## src/rtl/adder_pipe_if.sv

```systemverilog
// Operand/result handshake bundle for adder_pipe.
// The master side is the operand source and the result consumer; the slave side is the adder.
interface adder_pipe_if #(
    parameter int WIDTH = 8
) ();
    logic             in_valid;
    logic             in_ready;
    logic [WIDTH-1:0] a;
    logic [WIDTH-1:0] b;
    logic             cin;
    logic             op;
    logic             out_valid;
    logic             out_ready;
    logic [WIDTH-1:0] sum;
    logic             cout;
    logic             ovf;
    logic             zero;

    modport master (
        output in_valid, a, b, cin, op, out_ready,
        input  in_ready, out_valid, sum, cout, ovf, zero
    );

    modport slave (
        input  in_valid, a, b, cin, op, out_ready,
        output in_ready, out_valid, sum, cout, ovf, zero
    );
endinterface

```

## src/rtl/adder_pipe.sv

```systemverilog
// Pipelined WIDTH-bit add/subtract unit built from CHUNK-bit ripple slices.
// The operand register is followed by one register per slice; the last slice loads the output flags.
module adder_pipe #(
    parameter int WIDTH = 8,
    parameter int CHUNK = 4
) (
    input  logic        clk,
    input  logic        rst_n,
    input  logic        ena,
    adder_pipe_if.slave io
);
    localparam int STAGES = WIDTH / CHUNK;

    // Register p feeds slice p: operands skew forward, finished sum chunks deskew forward.
    logic [STAGES-1:0] vld_q, vld_d;
    logic [STAGES-1:0] cry_q, cry_d;
    logic [WIDTH-1:0]  opa_q  [STAGES];
    logic [WIDTH-1:0]  opa_d  [STAGES];
    logic [WIDTH-1:0]  opb_q  [STAGES];
    logic [WIDTH-1:0]  opb_d  [STAGES];
    logic [WIDTH-1:0]  psum_q [STAGES];
    logic [WIDTH-1:0]  psum_d [STAGES];

    logic             out_valid_q, out_valid_d;
    logic [WIDTH-1:0] sum_q, sum_d;
    logic             cout_q, cout_d;
    logic             ovf_q, ovf_d;
    logic             zero_q, zero_d;

    logic             stall;
    logic             advance;
    logic [CHUNK:0]   fin_add;
    logic [WIDTH-1:0] fin_sum;
    logic             fin_msb_cin;

    function automatic logic [CHUNK:0] add_chunk(input logic [CHUNK-1:0] x,
                                                 input logic [CHUNK-1:0] y,
                                                 input logic             c);
        return {1'b0, x} + {1'b0, y} + {{CHUNK{1'b0}}, c};
    endfunction

    assign stall   = out_valid_q & ~io.out_ready;
    assign advance = ena & ~stall;

    assign fin_add = add_chunk(opa_q[STAGES-1][WIDTH-1 -: CHUNK],
                               opb_q[STAGES-1][WIDTH-1 -: CHUNK],
                               cry_q[STAGES-1]);

    // Carry into the MSB is recovered from the MSB sum bit and its two operand bits.
    always_comb begin
        fin_sum                    = psum_q[STAGES-1];
        fin_sum[WIDTH-1 -: CHUNK]  = fin_add[CHUNK-1:0];
        fin_msb_cin                = fin_sum[WIDTH-1] ^ opa_q[STAGES-1][WIDTH-1]
                                     ^ opb_q[STAGES-1][WIDTH-1];
    end

    always_comb begin
        logic [CHUNK:0] mid_add;
        mid_add     = '0;
        vld_d       = vld_q;
        cry_d       = cry_q;
        opa_d       = opa_q;
        opb_d       = opb_q;
        psum_d      = psum_q;
        out_valid_d = out_valid_q;
        sum_d       = sum_q;
        cout_d      = cout_q;
        ovf_d       = ovf_q;
        zero_d      = zero_q;

        if (advance) begin
            vld_d[0]  = io.in_valid;
            opa_d[0]  = io.a;
            opb_d[0]  = io.op ? ~io.b : io.b;
            cry_d[0]  = io.op | io.cin;
            psum_d[0] = '0;

            for (int s = 0; s < STAGES - 1; s++) begin
                mid_add                         = add_chunk(opa_q[s][s*CHUNK +: CHUNK],
                                                            opb_q[s][s*CHUNK +: CHUNK],
                                                            cry_q[s]);
                vld_d[s+1]                      = vld_q[s];
                opa_d[s+1]                      = opa_q[s];
                opb_d[s+1]                      = opb_q[s];
                cry_d[s+1]                      = mid_add[CHUNK];
                psum_d[s+1]                     = psum_q[s];
                psum_d[s+1][s*CHUNK +: CHUNK]   = mid_add[CHUNK-1:0];
            end

            out_valid_d = vld_q[STAGES-1];
            if (vld_q[STAGES-1]) begin
                sum_d  = fin_sum;
                cout_d = fin_add[CHUNK];
                ovf_d  = fin_add[CHUNK] ^ fin_msb_cin;
                zero_d = ~|fin_sum;
            end
        end
    end

    always_ff @(posedge clk or negedge rst_n) begin
        if (!rst_n) begin
            vld_q <= '0;
            cry_q <= '0;
            for (int s = 0; s < STAGES; s++) begin
                opa_q[s]  <= '0;
                opb_q[s]  <= '0;
                psum_q[s] <= '0;
            end
            out_valid_q <= 1'b0;
            sum_q       <= '0;
            cout_q      <= 1'b0;
            ovf_q       <= 1'b0;
            zero_q      <= 1'b0;
        end else begin
            vld_q       <= vld_d;
            cry_q       <= cry_d;
            opa_q       <= opa_d;
            opb_q       <= opb_d;
            psum_q      <= psum_d;
            out_valid_q <= out_valid_d;
            sum_q       <= sum_d;
            cout_q      <= cout_d;
            ovf_q       <= ovf_d;
            zero_q      <= zero_d;
        end
    end

    assign io.in_ready  = ~stall;
    assign io.out_valid = out_valid_q;
    assign io.sum       = sum_q;
    assign io.cout      = cout_q;
    assign io.ovf       = ovf_q;
    assign io.zero      = zero_q;
endmodule

```

## src/flat_wrapper.sv

```systemverilog
// flat-port wrapper written by rule: the top's interface ports become plain ports
module adder_pipe_flat 
#(
    parameter int WIDTH = 8,
    parameter int CHUNK = 4
)
  (clk, rst_n, ena, io_in_valid, io_a, io_b, io_cin, io_op, io_out_ready, io_in_ready, io_out_valid, io_sum, io_cout, io_ovf, io_zero);
  adder_pipe_if #(.WIDTH(WIDTH)) io_i ();
  input  logic clk;
  input  logic rst_n;
  input  logic ena;
  input wire logic [$bits(io_i.in_valid)-1:0] io_in_valid;
  input wire logic [$bits(io_i.a)-1:0] io_a;
  input wire logic [$bits(io_i.b)-1:0] io_b;
  input wire logic [$bits(io_i.cin)-1:0] io_cin;
  input wire logic [$bits(io_i.op)-1:0] io_op;
  input wire logic [$bits(io_i.out_ready)-1:0] io_out_ready;
  output wire logic [$bits(io_i.in_ready)-1:0] io_in_ready;
  output wire logic [$bits(io_i.out_valid)-1:0] io_out_valid;
  output wire logic [$bits(io_i.sum)-1:0] io_sum;
  output wire logic [$bits(io_i.cout)-1:0] io_cout;
  output wire logic [$bits(io_i.ovf)-1:0] io_ovf;
  output wire logic [$bits(io_i.zero)-1:0] io_zero;
  assign io_i.in_valid = io_in_valid;
  assign io_i.a = io_a;
  assign io_i.b = io_b;
  assign io_i.cin = io_cin;
  assign io_i.op = io_op;
  assign io_i.out_ready = io_out_ready;
  assign io_in_ready = io_i.in_ready;
  assign io_out_valid = io_i.out_valid;
  assign io_sum = io_i.sum;
  assign io_cout = io_i.cout;
  assign io_ovf = io_i.ovf;
  assign io_zero = io_i.zero;
  adder_pipe #(.WIDTH(WIDTH), .CHUNK(CHUNK)) u_core (.clk(clk), .rst_n(rst_n), .ena(ena), .io(io_i));
endmodule
```

## config.mk

```make
export PLATFORM = asap7
export DESIGN_NAME = adder_pipe_flat
export DESIGN_NICKNAME = d
export VERILOG_FILES = /design/src/rtl/adder_pipe_if.sv /design/src/rtl/adder_pipe.sv /design/src/flat_wrapper.sv
export SDC_FILE = /design/constraint.sdc
export NUM_CORES = 1
export LEC_CHECK = 0
export BUFFER_PORTS_ARGS = -buffer_cell BUFx2_ASAP7_75t_R
export CAP_MARGIN = 10
export CORE_MARGIN = 1.2
export CORE_UTILIZATION = 57
export CORNER = TC
export CTS_CLUSTER_DIAMETER = 10
export DETAILED_ROUTE_END_ITERATION = 12
export GPL_TIMING_DRIVEN = 0
export PLACE_DENSITY = 0.89
export SLEW_MARGIN = 10
export SYNTH_ARGS = -nofsm -noshare
export SYNTH_HDL_FRONTEND = slang
export SYNTH_SLANG_ARGS = --single-unit
```

## constraint.sdc

```tcl
# times in ps, capacitances in fF
create_clock -name clk -period 350 [get_ports clk]
set_input_delay 52.5 -clock clk [delete_from_list [all_inputs] [get_ports clk]]
set_output_delay 52.5 -clock clk [all_outputs]
set_load 5 [all_outputs]
```

## asap7_excerpts/config.mk

```make
# Excerpt of asap7/config.mk
# A value set with ?= is a default, which the design's own settings replace.
export DONT_USE_CELLS          = *x1p*_ASAP7* *xp*_ASAP7*
export DONT_USE_CELLS          += SDF* ICG*
export PLACE_DENSITY ?= 0.60
export MIN_ROUTING_LAYER       ?= M2
export MIN_CLK_ROUTING_LAYER   ?= M4
export MAX_ROUTING_LAYER       ?= M7
```

## asap7_excerpts/tech.lef

```lef
# Excerpt of asap7/lef/asap7_tech_1x_201209.lef
LAYER M1
  TYPE ROUTING ;
  DIRECTION VERTICAL ;
  PITCH 0.036 ;
  WIDTH 0.018 ;
END M1
LAYER M2
  TYPE ROUTING ;
  DIRECTION HORIZONTAL ;
  WIDTH 0.018 ;
  PITCH 0.045 0.036 ;
END M2
LAYER M3
  TYPE ROUTING ;
  DIRECTION VERTICAL ;
  PITCH 0.036 ;
  WIDTH 0.018 ;
END M3
LAYER M4
  TYPE ROUTING ;
  DIRECTION HORIZONTAL ;
  PITCH 0.048 ;
  WIDTH 0.024 ;
END M4
LAYER M5
  TYPE ROUTING ;
  DIRECTION VERTICAL ;
  PITCH 0.048 ;
  WIDTH 0.024 ;
END M5
LAYER M6
  TYPE ROUTING ;
  DIRECTION HORIZONTAL ;
  PITCH 0.064 ;
  WIDTH 0.032 ;
END M6
LAYER M7
  TYPE ROUTING ;
  DIRECTION VERTICAL ;
  PITCH 0.064 ;
  WIDTH 0.032 ;
  TYPE ROUTING ;
  DIRECTION VERTICAL ;
END M7
# Excerpt of asap7/lef/asap7sc7p5t_28_R_1x_220121a.lef
SITE asap7sc7p5t
  CLASS CORE ;
  SIZE 0.054 BY 0.270 ;
END asap7sc7p5t
```

## asap7_excerpts/setRC.tcl

```tcl
# Excerpt of asap7/setRC.tcl
# kohm/um and fF/um, for estimates until the routed wires are extracted.
set_layer_rc -layer M2 -resistance 4.62311E-02 -capacitance 1.84542E-01
set_layer_rc -layer M3 -resistance 3.63251E-02 -capacitance 1.53955E-01
set_layer_rc -layer M4 -resistance 2.03083E-02 -capacitance 1.89434E-01
set_layer_rc -layer M5 -resistance 1.93005E-02 -capacitance 1.71593E-01
set_layer_rc -layer M6 -resistance 1.18619E-02 -capacitance 1.76146E-01
set_layer_rc -layer M7 -resistance 1.25311E-02 -capacitance 1.47030E-01
set_wire_rc -signal -resistance 3.23151E-02 -capacitance 1.73323E-01
set_wire_rc -clock -resistance 5.13971E-02 -capacitance 1.44549E-01
```

## asap7_excerpts/cells.lib

```liberty
/* Parts of the Liberty data used for synthesis and timing (excerpt, values as in the source).
   Cells: for some kinds of gate, the type with the most instances after synthesis of the first run.
   It also covers part of the worst setup path after layout of the first run. Some of that path's
   arcs have their delay table, in full. Where several tables fit an arc's edges, the slowest sets
   its delay; tables that set no delay on this path are left out. The other tables are samples, cut
   to their first index points. All files have the units and conditions of the first. Everything
   else is left out. */
/* asap7/lib/NLDM/asap7sc7p5t_INVBUF_RVT_TT_nldm_220122.lib.gz */
library (asap7sc7p5t_INVBUF_RVT_TT_nldm_211120) {
  delay_model : table_lookup;
  capacitive_load_unit (1,ff);
  leakage_power_unit : "1pW";
  time_unit : "1ps";
  voltage_unit : "1V";
  nom_temperature : 25;
  nom_voltage : 0.7;
  operating_conditions (PVT_0P7V_25C) {
    process : 1;
    temperature : 25;
    voltage : 0.7;
  }
  cell (INVx1_ASAP7_75t_R) {
    area : 0.04374;
    leakage_power () {
      value : 51.1588;
    }
    pin (Y) {
      direction : output;
      function : "!A";
    }
    pin (A) {
      direction : input;
      capacitance : 0.619928;
    }
  }
}
/* asap7/lib/NLDM/asap7sc7p5t_OA_RVT_TT_nldm_211120.lib.gz */
library (asap7sc7p5t_OA_RVT_TT_nldm_211120) {
  cell (OA21x2_ASAP7_75t_R) {
    area : 0.10206;
    leakage_power () {
      value : 177.822;
    }
    pin (Y) {
      direction : output;
      function : "(A1 * B) + (A2 * B)";
    }
    pin (A1) {
      direction : input;
      capacitance : 0.554684;
    }
    pin (A2) {
      direction : input;
      capacitance : 0.584891;
    }
    pin (B) {
      direction : input;
      capacitance : 0.572654;
    }
  }
}
/* asap7/lib/NLDM/asap7sc7p5t_SEQ_RVT_TT_nldm_220123.lib */
library (asap7sc7p5t_SEQ_RVT_TT_nldm_220123) {
  lu_table_template (delay_template_7x7) {
    variable_1 : input_net_transition;
    variable_2 : total_output_net_capacitance;
  }
  power_lut_template (passive_power_template_7x1) {
    variable_1 : input_transition_time;
  }
  cell (DFFASRHQNx1_ASAP7_75t_R) {
    area : 0.37908;
    leakage_power () {
      value : 288.555;
    }
    pin (QN) {
      direction : output;
      function : "IQN";
      timing () {
        related_pin : "CLK";
        timing_sense : non_unate;
        timing_type : rising_edge;
        cell_fall (delay_template_7x7) {
          index_1 ("5, 10, 20, 40, 80, 160, 320");
          index_2 ("0.72, 1.44, 2.88, 5.76, 11.52, 23.04, 46.08");
          values ( \
            "52.3163, 58.133, 67.2161, 80.6453, 102.26, 141.037, 216.121", \
            "54.0278, 59.8579, 68.9454, 82.3745, 103.994, 142.767, 217.848", \
            "57.3852, 63.2169, 72.3062, 85.7377, 107.359, 146.133, 221.215", \
            "63.0432, 68.8819, 77.9739, 91.4094, 113.046, 151.79, 226.828", \
            "71.2421, 77.1001, 86.1947, 99.6339, 121.274, 160.028, 235.072", \
            "82.509, 88.3227, 97.4044, 110.844, 132.466, 171.227, 246.26", \
            "97.6352, 103.419, 112.47, 125.896, 147.549, 186.348, 261.403" \
          );
        }
      }
    }
    pin (CLK) {
      direction : input;
      capacitance : 0.462899;
      internal_power () {
        when : "(!D * !RESETN * !SETN * !QN)";
        rise_power (passive_power_template_7x1) {
          index_1 ("5, 10, 20");
          values ( \
            "0.267014, 0.264108, 0.259228" \
          );
        }
      }
    }
    pin (D) {
      direction : input;
      capacitance : 0.561679;
    }
    pin (RESETN) {
      direction : input;
      capacitance : 0.73979;
    }
    pin (SETN) {
      direction : input;
      capacitance : 1.07945;
    }
    ff (IQN,IQNN) {
      clear : "!SETN";
      clocked_on : "CLK";
      next_state : "!D";
      preset : "!RESETN";
    }
  }
}
/* asap7/lib/NLDM/asap7sc7p5t_SIMPLE_RVT_TT_nldm_211120.lib.gz */
library (asap7sc7p5t_SIMPLE_RVT_TT_nldm_211120) {
  lu_table_template (delay_template_7x7_x1) {
    variable_1 : input_net_transition;
    variable_2 : total_output_net_capacitance;
  }
  cell (FAx1_ASAP7_75t_R) {
    area : 0.20412;
    pin (CON) {
      direction : output;
      function : "(!A * !B) + (!A * !CI) + (!B * !CI)";
      timing () {
        related_pin : "B";
        timing_sense : negative_unate;
        timing_type : combinational;
        when : "(A * !CI)";
        cell_fall (delay_template_7x7_x1) {
          index_1 ("5, 10, 20, 40, 80, 160, 320");
          index_2 ("0.72, 1.44, 2.88, 5.76, 11.52, 23.04, 46.08");
          values ( \
            "15.7231, 19.987, 28.323, 44.902, 77.5839, 142.936, 273.584", \
            "17.213, 21.5257, 29.8683, 46.3445, 79.1038, 144.464, 275.067", \
            "20.4718, 24.7767, 33.1976, 49.7263, 82.5857, 147.902, 278.431", \
            "26.1427, 31.0518, 39.6323, 56.3047, 89.08, 154.502, 285.005", \
            "34.0301, 40.6195, 51.7009, 69.926, 102.826, 168.187, 298.465", \
            "44.0938, 53.0143, 67.971, 91.7426, 129.305, 194.483, 325.21", \
            "56.9981, 68.8583, 88.4316, 121.075, 171.821, 248.868, 379.716" \
          );
        }
      }
    }
    pin (SN) {
      direction : output;
      function : "(A * B * !CI) + (A * !B * CI) + (!A * B * CI) + (!A * !B * !CI)";
    }
    pin (A) {
      direction : input;
      capacitance : 1.82696;
    }
    pin (B) {
      direction : input;
      capacitance : 1.99671;
    }
    pin (CI) {
      direction : input;
      capacitance : 1.49446;
    }
  }
  cell (XOR2x2_ASAP7_75t_R) {
    area : 0.16038;
    pin (Y) {
      direction : output;
      function : "(A * !B) + (!A * B)";
      timing () {
        related_pin : "B";
        timing_sense : negative_unate;
        timing_type : combinational;
        when : "A";
        cell_rise (delay_template_7x7_x1) {
          index_1 ("5, 10, 20, 40, 80, 160, 320");
          index_2 ("1.44, 2.88, 5.76, 11.52, 23.04, 46.08, 92.16");
          values ( \
            "32.5345, 36.3248, 42.84, 54.7157, 77.7193, 123.356, 214.509", \
            "34.2749, 38.0655, 44.5554, 56.4433, 79.4343, 125.095, 216.234", \
            "37.7394, 41.5295, 48.0387, 59.902, 82.9035, 128.555, 219.702", \
            "43.6157, 47.4716, 53.9766, 65.8144, 88.7999, 134.452, 225.6", \
            "52.0016, 55.7896, 62.2897, 74.1808, 97.1982, 142.854, 233.986", \
            "63.9462, 67.7605, 74.2719, 86.1931, 109.219, 154.952, 246.014", \
            "81.2097, 85.0174, 91.5746, 103.507, 126.559, 172.199, 263.328" \
          );
        }
      }
    }
    pin (A) {
      direction : input;
      capacitance : 0.920837;
    }
    pin (B) {
      direction : input;
      capacitance : 0.972031;
    }
  }
}
```

# Yosys cells after proc, flatten, opt, wreduce, memory -nomap -nowiden
# Index checks and enable logic that the tools add are counted.
[op_classes]
n_mux = 1
reduce_logical = 3
order_cmp = 0
shifts = 0
n_addsub = 4
n_bitwise = 9
n_mul = 0
n_div = 0
eq_ne = 0
[ops]
columns = ["operator", "n"]
rows = [
  ["$add A4 B4 Y5", 2],
  ["$add A5 B1 Y5", 2],
  ["$mux W8", 1],
  ["$not A8 Y8", 1],
  ["$reduce_or A8 Y1", 1],
  ["$xor A1 B1 Y1", 3],
  ["$and A1 B1 Y1", 2],
  ["$not A1 Y1", 2],
  ["$reduce_and A2 Y1", 1],
  ["$logic_not A1 Y1", 1],
  ["$or A1 B1 Y1", 1],
]
[totals]
ram_bits = 0
out_inout_bits = 13
romBits = 0
elab_cells = 29
latch_bits = 0
mem_count = 0
regBits = 52
inputBits = 23

# Logic depth before layout (Yosys ltp)
# Gate-level depths: netlist of the first run.
[logic_depth]
depth_word = 5
ltp_mapped = 8
ltp_nobuf = 8

# Least setup slack after synthesis of the first run
# Ideal clock, no wire load.
[synth_path]
kind = "flip-flop to flip-flop"
from = "register u_core.opa_q[4] in the netlist's numbering"
to = "register u_core.ovf_q (netlist: u_core.io.ovf)"
stages_incl_launch_ff = 9
setup_time_ps = 18.8
setup_slack_ps = 70.2
period_less_slack_ps = 279.8
path_buffers = 0
arrival_time_ps = 261.0
required_time_ps = 331.2
path_cell_list = "DFFASRHQNx1 INVx1 FAx1 INVx1 FAx1 MAJx2 MAJx2 XOR2x2 AO21x2"
[synth_between]
elab_chain_len = 5
[synth_rtl]
columns = ["item", "line", "source"]
rows = [
  ["start: declaration", "adder_pipe.sv:17", "logic [WIDTH-1:0] opa_q [STAGES];"],
  ["start signal: assignment", "adder_pipe.sv:117", "opa_q <= opa_d;"],
  ["$add A4 B4 Y5 (*)", "adder_pipe.sv:39", "return {1'b0, x} + {1'b0, y} + {{CHUNK{1'b0}}, c};"],
  ["$add A5 B1 Y5 (*)", "adder_pipe.sv:39", ""],
  ["$xor A1 B1 Y1", "adder_pipe.sv:53", "fin_msb_cin = fin_sum[WIDTH-1] ^ opa_q[STAGES-1][WIDTH-1]"],
  ["$xor A1 B1 Y1", "adder_pipe.sv:54", "^ opb_q[STAGES-1][WIDTH-1];"],
  ["$xor A1 B1 Y1 (*)", "adder_pipe.sv:94", "ovf_d = fin_add[CHUNK] ^ fin_msb_cin;"],
  ["end signal: assignment", "adder_pipe.sv:123", "ovf_q <= ovf_d;"],
  ["end: declaration", "adder_pipe.sv:27", "logic ovf_q, ovf_d;"],
]
# Every way passes the cells marked *; elsewhere a longest branch is shown, timed or not.
# A chain may end at the register's enable or synchronous reset.

# Final worst setup path of the first run
# Same ends and word-level chain as after synthesis.

# Cells and area after synthesis of the first run, for the excerpt's cell types
[synth_cell_usage]
columns = ["cell_type", "n", "total_area_um2"]
rows = [
  ["DFFASRHQNx1", 44, 16.680],
  ["INVx1", 24, 1.050],
  ["OA21x2", 21, 2.143],
  ["XOR2x2", 9, 1.443],
  ["FAx1", 5, 1.021],
  ["other types (22)", 94, 10.104],
  ["total", 197, 32.440],
]

# Cell delays on the worst setup path of the routed design of the first run
# With extracted wires. A load is pins plus wire; the timer also models wire resistance, so a delay can differ from the table's value at that load.
[layout_path_start]
kind = "flip-flop to flip-flop"
launch_clk_at_ps = 56.2
[layout_arcs]
columns = ["cell_type", "pins", "edges", "wire_delay_in_ps", "input_slew_ps", "fanout", "load_cap_fF", "cell_delay_ps"]
rows = [
  ["DFFASRHQNx1", "CLK to QN", "rise to fall", 0.0, 42.5, 1, 0.76, 63.9],
  ["INVx1", "A to Y", "fall to rise", 0.1, 21.2, 2, 3.00, 21.9],
  ["FAx1", "B to CON", "rise to fall", 0.3, 31.1, 2, 1.76, 30.1],
  ["INVx1", "A to Y", "fall to rise", 0.1, 36.8, 1, 1.57, 20.4],
  ["FAx1", "CI to CON", "rise to fall", 0.1, 23.5, 2, 2.04, 27.8],
  ["MAJx2", "C to Y", "fall to fall", 0.2, 40.0, 1, 1.08, 35.9],
  ["MAJx2", "C to Y", "fall to fall", 0.1, 11.6, 2, 2.10, 30.8],
  ["XOR2x2", "B to Y", "fall to rise", 0.1, 15.1, 1, 0.67, 34.0],
  ["AO21x2", "A2 to Y", "rise to rise", 0.1, 9.3, 1, 0.61, 19.5],
]
[layout_capture]
arrival_time_ps = 341.6
required_time_ps = 391.2
setup_slack_ps = 49.6

==> run summary, run 1 <==
ranking of synthesized cells by area = DFFASRHQNx1 51%, OA21x2 6.6%, NAND2x1 5.4%, XOR2x2 4.4%, AO21x1 3.5%
dpl cell area = 38.37 sq um
Worst Path Arrival = 342 ps
1st-iter DRT viols = 44
GRT Total Usage = 0.06750
post-CTS setup buffers = 0
Worst Hold Class = in -> reg
Pins Over Slew Limit = 0
Pwr Density = 15860 mW/mm^2
filler cell count = 280
drt wl/cell = 1.455 microns
flops & latches, synth = 44
slowest CP cell = DFFASRHQNx1
final WL = 489 microns
die area = 98.88 sq um
fin area = 39.10 sq um
core area = 54.33 sq um
HPWL after DPL = 384.6 microns
critical path data required time = 391 ps
Synth top area share = 0.5142
Placer Congestion = 0.5186
overall die height = 9.944 microns
Post-Syn Instances = 197
io pins = 36
TritonRoute pass-1 iters = 2
Via-to-Cell Ratio = 5.539
P_leak = 24.58 nW
Post-Syn Area = 32.44 sq um
Reg2Reg Depth = 8
first-pass GRT wire length = 852 microns
ant diodes = 0
Overflow after GRT = 0
Layout Nets = 309
CTS HTree Levels = 2
Clk pin slew, worst setup/hold paths = 42 ps
# hold bufs at CTS = 0
Sequential Area = 16.68 sq um
crit path launch = u_core.opa_q[4]
CTS Sinks = 44
unrepaired setup endpoints after global routing = no
area occupied by multi-input gates = 13.30 sq um
sequential area share after synthesis = 0.5142
Crit Path Category = reg -> reg
via count = 1861
Critical Path, Cell by Cell = INVx1 > FAx1 > INVx1 > FAx1 > MAJx2 > MAJx2 > XOR2x2 > AO21x2
TritonCTS buffer count = 5
Max Fclk = 3329 MHz
DRC = 0
vias in the first global route = 1910
final setup fails = 0
worst r2r dst = u_core.io.ovf
fraction of layout cells with a size suffix above 1 = 0.3830
final period utilization = 0.8582
Worst setup EP type = register
Yosys warning count = 1
Area growth syn-to-layout = 20.54%
startpoint types = register
r2r setup slk = 50 ps
Die Wd = 9.944 microns
CP peak stage delay = 64 ps
r2r startpoint = u_core.opa_q[4]
Gates resized, CTS repair = 0
pin count of the biggest net entering global routing = 45
maximum VDD drop = 3.265 mV
commonest non-fill, non-tap cells in the layout = 44 x DFFASRHQNx1, 44 x TIEHIx1, 41 x BUFx2
CTS Buffer Depth = 2
worst slew pin tran = 190.9 ps
post-synth top area cell = DFFASRHQNx1
Max-slew headroom = 0.4035
worst-path fanout max = 2
setup TNS = 0 ps
Unique masters post-synth = 27
Max Cap Violations = 0
Initial Util = 0.5972
fin crit period = 300.4 ps
Clock Skew = 5.751 ps
number of nets with antenna violations after routing = 0
syn_area_per_cell = 0.1647 sq um
status = finished clean
CTS tree = done
Port Buf Inserts = 34
worst skew pair latency = 56 ps
Final Hold Vio Count = 0
CP endpoint = u_core.io.ovf
root buf cell = BUFx2
row count = 27
[cells in the mapped netlist]
library cell and instances:
OR2x6 2, XNOR2x1 1, XNOR2x2 5, OAI21x1 1
AO32x1 1, BUFx12f 3, AO21x1 13, BUFx4f 1
NOR2x1 10, TIEHIx1 1, BUFx2 2, FAx1 5
INVx1 24, XOR2x2 9, OA21x2 21, AND2x2 11
NAND2x1 20, BUFx3 2, DFFASRHQNx1 44, BUFx6f 1
AO21x2 1, AOI21x1 8, NOR2x2 1, AND2x4 1
AND4x1 2, MAJx2 6, OR3x1 1
[worst max-delay path, delay by kind of cell (launching register included)]
kind | cells | cell delay (ps)
fa+ha+maj | 4 | 125
flops | 1 | 64
buf+inv | 2 | 42
xor+xnor | 1 | 34
compound gates | 1 | 20
[worst min path at each step]
| stage | start | endpoint | slack [ps] | cells after the start |
|---|---|---|---|---|
| finish | io_a[4] | u_core.opa_q[12] | 7 | 2 |
| global placement | u_core.opa_q[14] | u_core.opa_q[6] | 59 | 1 |
| detailed placement | u_core.opa_q[14] | u_core.opa_q[6] | 60 | 1 |
| floorplan | rst_n | u_core.cry_q[0] | 31 | 0 |
| global route | io_a[4] | u_core.opa_q[12] | 3 | 2 |
| CTS | io_a[4] | u_core.opa_q[12] | 7 | 2 |
[registers in the layout, summed over array words and instances (netlist names), 2 cells and up]
name and flops:
u_core.opa_q 12, u_core.opb_q 12, u_core.io.sum 8, u_core.fin_sum 4, u_core.cry_q 2, u_core.vld_q 2
[report_power, final]
part           switching (W)  total (W)  internal (W)
Clock              0.0000499  0.0000791     0.0000292
Combinational       0.000147   0.000293      0.000146
Sequential         0.0000370   0.000249      0.000211
[logic make-up (layout without fill, tap and decap cells)]
family	Yosys count	after routing	share of synthesized area
other cells	1	44	0.001348
flops	44	44	0.5142
compound gates	45	45	0.1402
fa+ha+maj	11	11	0.05573
buf+inv	33	75	0.07461
simple gates	48	48	0.1393
xor+xnor	15	15	0.07461
[through the flow]
stage	instances	power [W]	hold WS [ps]	utilization	setup WS [ps]
2_1_floorplan	240	0.0004997	31.34	-	70.19
3_3_place_gp	328	0.0005423	58.83	0.7064	60.76
3_5_place_dp	328	0.0005474	59.85	0.7064	57.21
4_1_cts	336	0.0006232	6.541	0.7198	47.13
5_1_grt	336	0.0006426	2.557	0.7198	32.90
6_report	336	0.0006203	7.384	0.7198	49.64
[per-layer routing]
| layer | GRT usage | up-vias | wire, microns |
|---|---|---|---|
| M6 | 0 | 0 | 0 |
| M5 | 0.02349 | 0 | 18 |
| M3 | 0.1425 | 95 | 249 |
| M4 | 0.02714 | 20 | 44 |
| M2 | 0.1363 | 1019 | 177 |
| M7 | 0 | - | 0 |
| M1 | - | 727 | - |
[final cells by class]
| cell class | instances | area share |
|---|---|---|
| Buffer | 9 | 0.03505 |
| Clock buffer | 6 | 0.01454 |
| Clock inverter | 2 | 0.004101 |
| Inverter | 24 | 0.02685 |
| Multi-Input combinational cell | 119 | 0.3400 |
| Sequential cell | 44 | 0.4265 |
| Tap cell | 54 | 0.04027 |
| Tie cell | 44 | 0.04922 |
| Timing Repair Buffer | 34 | 0.06339 |
Power figures use the tool's default switching activity.
==> run 2: changes to the inputs <==
--- a/config.mk
+++ b/config.mk
@@ -10,9 +10,8 @@
 export CORE_MARGIN = 1.2
 export CORE_UTILIZATION = 57
 export CORNER = TC
-export CTS_CLUSTER_DIAMETER = 10
 export DETAILED_ROUTE_END_ITERATION = 12
-export GPL_TIMING_DRIVEN = 0
+export HOLD_SLACK_MARGIN = 10.0
 export PLACE_DENSITY = 0.89
 export SLEW_MARGIN = 10
 export SYNTH_ARGS = -nofsm -noshare
==> run 2 against run 1 <==
Net effect: clock power shrank 5.3%; total power shrank 2.1%; routed wire length shrank 4.1%; sequential share of layout area grew 0.65 points; non-clock buffer count grew 2; worst hold slack gained 15 ps; count of clock-buffer cells in the layout grew 1; maximum frequency is essentially flat; flip-flop and latch count is the same; combinational power shrank 3%; sequential power is essentially flat; critical path depth is the same.
==> run summary, run 2 (synthesis results as in run 1) <==
leading cell type in the layout, fill and taps excluded = BUFx2
CP peak stage delay = 62 ps
Die Wd = 9.944 microns
pin count of the biggest net entering global routing = 45
Overflow after GRT = 0
Layout Nets = 311
sw power = 0.0002291 W
unrepaired setup endpoints after global routing = no
Placer Congestion = 0.5151
final period utilization = 0.8581
Clock Skew = 5.153 ps
critical path's top delay family = adder cells
final WL = 469 microns
Crit Path Category = reg -> reg
final setup fails = 0
Pwr Density = 15760 mW/mm^2
vias in the first global route = 1858
row count = 27
fin area = 38.52 sq um
filler cell count = 272
Pins Over Slew Limit = 0
CTS Buffer Depth = 2
CTS tree = done
clock power share = 0.123
Area growth syn-to-layout = 18.74%
TritonCTS buffer count = 5
final hold slack = 22.02 ps
maximum VDD drop = 3.249 mV
Max Cap Violations = 0
overall die height = 9.944 microns
drt wl/cell = 1.388 microns
setup TNS = 0 ps
Final Hold Vio Count = 0
Max-slew headroom = 0.3858
fraction of layout cells with a size suffix above 1 = 0.3873
Port Buf Inserts = 35
slowest CP cell = DFFASRHQNx1
first-pass GRT wire length = 816 microns
Gates resized, CTS repair = 0
part of the power in combinational logic = 0.468
core area = 54.33 sq um
Sw Ratio = 0.3775
startpoint types = register
GRT Total Usage = 0.06432
Max Fclk = 3330 MHz
Critical Path, Cell by Cell = INVx1 > FAx1 > INVx1 > FAx1 > MAJx2 > MAJx2 > XOR2x2 > AO21x2
root buf cell = BUFx2
worst slew pin tran = 196.5 ps
dpl cell area = 37.16 sq um
Worst Hold Class = in -> async
io pins = 36
worst skew pair latency = 55 ps
via count = 1874
DRC = 0
Via-to-Cell Ratio = 5.544
CTS Sinks = 44
worst-path fanout max = 2
ant diodes = 0
TritonRoute pass-1 iters = 4
commonest non-fill, non-tap cells in the layout = 50 x BUFx2, 44 x DFFASRHQNx1, 44 x TIEHIx1
WP buf/inv = 2
die area = 98.88 sq um
Worst setup EP type = register
P_int = 0.0003779 W
number of nets with antenna violations after routing = 0
P_leak = 23.29 nW
Flop pwr share = 0.409
critical path data required time = 389 ps
Clk pin slew, worst setup/hold paths = 37 ps
Initial Util = 0.5972
Worst Path Arrival = 340 ps
status = finished clean
1st-iter DRT viols = 60
CTS HTree Levels = 2
fin crit period = 300.3 ps
HPWL after DPL = 354.1 microns
## run 2: cell count changes in the layout (fill, tap and decap cells not counted)
cell | before | now
BUFx3 | 2 | 1
BUFx8 | 0 | 1
BUFx12f | 3 | 0
BUFx2 | 41 | 50
BUFx4f | 1 | 0
BUFx10 | 1 | 0
BUFx6f | 1 | 0
INVx3 | 1 | 0
## run 2: power groups by stage
stage / registers (W) / clock network (W) / logic [W]
2_1_floorplan: 0.000249 / 0 / 0.000250
3_3_place_gp: 0.000253 / 0 / 0.000277
3_5_place_dp: 0.000254 / 0 / 0.000283
4_1_cts: 0.000249 / 0.0000755 / 0.000286
5_1_grt: 0.000252 / 0.0000800 / 0.000298
6_report: 0.000248 / 0.0000749 / 0.000284
## run 2: worst paths after layout
| kind | startpoint | to | slack [ps] | depth (start not counted) |
|---|---|---|---|---|
| setup / recovery | u_core.opa_q[4] | u_core.io.ovf | 50 | 8 |
| hold / removal | rst_n | u_core.io.sum[3] | 22 | 1 |
| setup reg to reg | u_core.opa_q[4] | u_core.io.ovf | 50 | 8 |
| hold reg to reg | u_core.vld_q[0] | u_core.vld_q[1] | 54 | 1 |
| max in group asynchronous | rst_n | u_core.fin_sum[2] | 279 | 1 |
| min in group clk | io_a[1] | u_core.opa_q[9] | 27 | 3 |
## run 2: repair_timing
action / in CTS / in global routing
endpoints found under the setup margin: 0 / 0
endpoints found under the hold margin: 7 / 2
hold buffers: 7 / 2
setup buffers: 0 / 0
## run 2: layout make-up
type / count / area, sq um / area share
Sequential cell: 44 / 16.68 / 0.4330
Clock buffer: 7 / 0.6124 / 0.01590
Multi-Input combinational cell: 119 / 13.30 / 0.3452
Tap cell: 54 / 1.575 / 0.04088
Inverter: 24 / 1.050 / 0.02725
Timing Repair Buffer: 45 / 3.295 / 0.08554
Tie cell: 44 / 1.925 / 0.04996
Clock inverter: 1 / 0.08748 / 0.002271
## run 2: stage by stage
step,worst slack [ps],cells,total power [W],utilization
after floorplan,70.19,240,0.0004997,-
after global placement,66.45,321,0.0005300,0.6841
after detailed placement,55.55,321,0.0005367,0.6841
after CTS,47.18,336,0.0006100,0.7064
after global routing,38.29,338,0.0006301,0.7091
final,49.66,338,0.0006071,0.7091
## run 2: layer usage
layer	vias to the layer above	wire [microns]	track usage	part of all wire
M3	91	240	0.1336	0.51
M6	0	0	0	0
M2	1036	167	0.1303	0.36
M5	0	18	0.02221	0.038
M7	-	0	0	0
M1	731	-	-	-
M4	16	43	0.02837	0.092
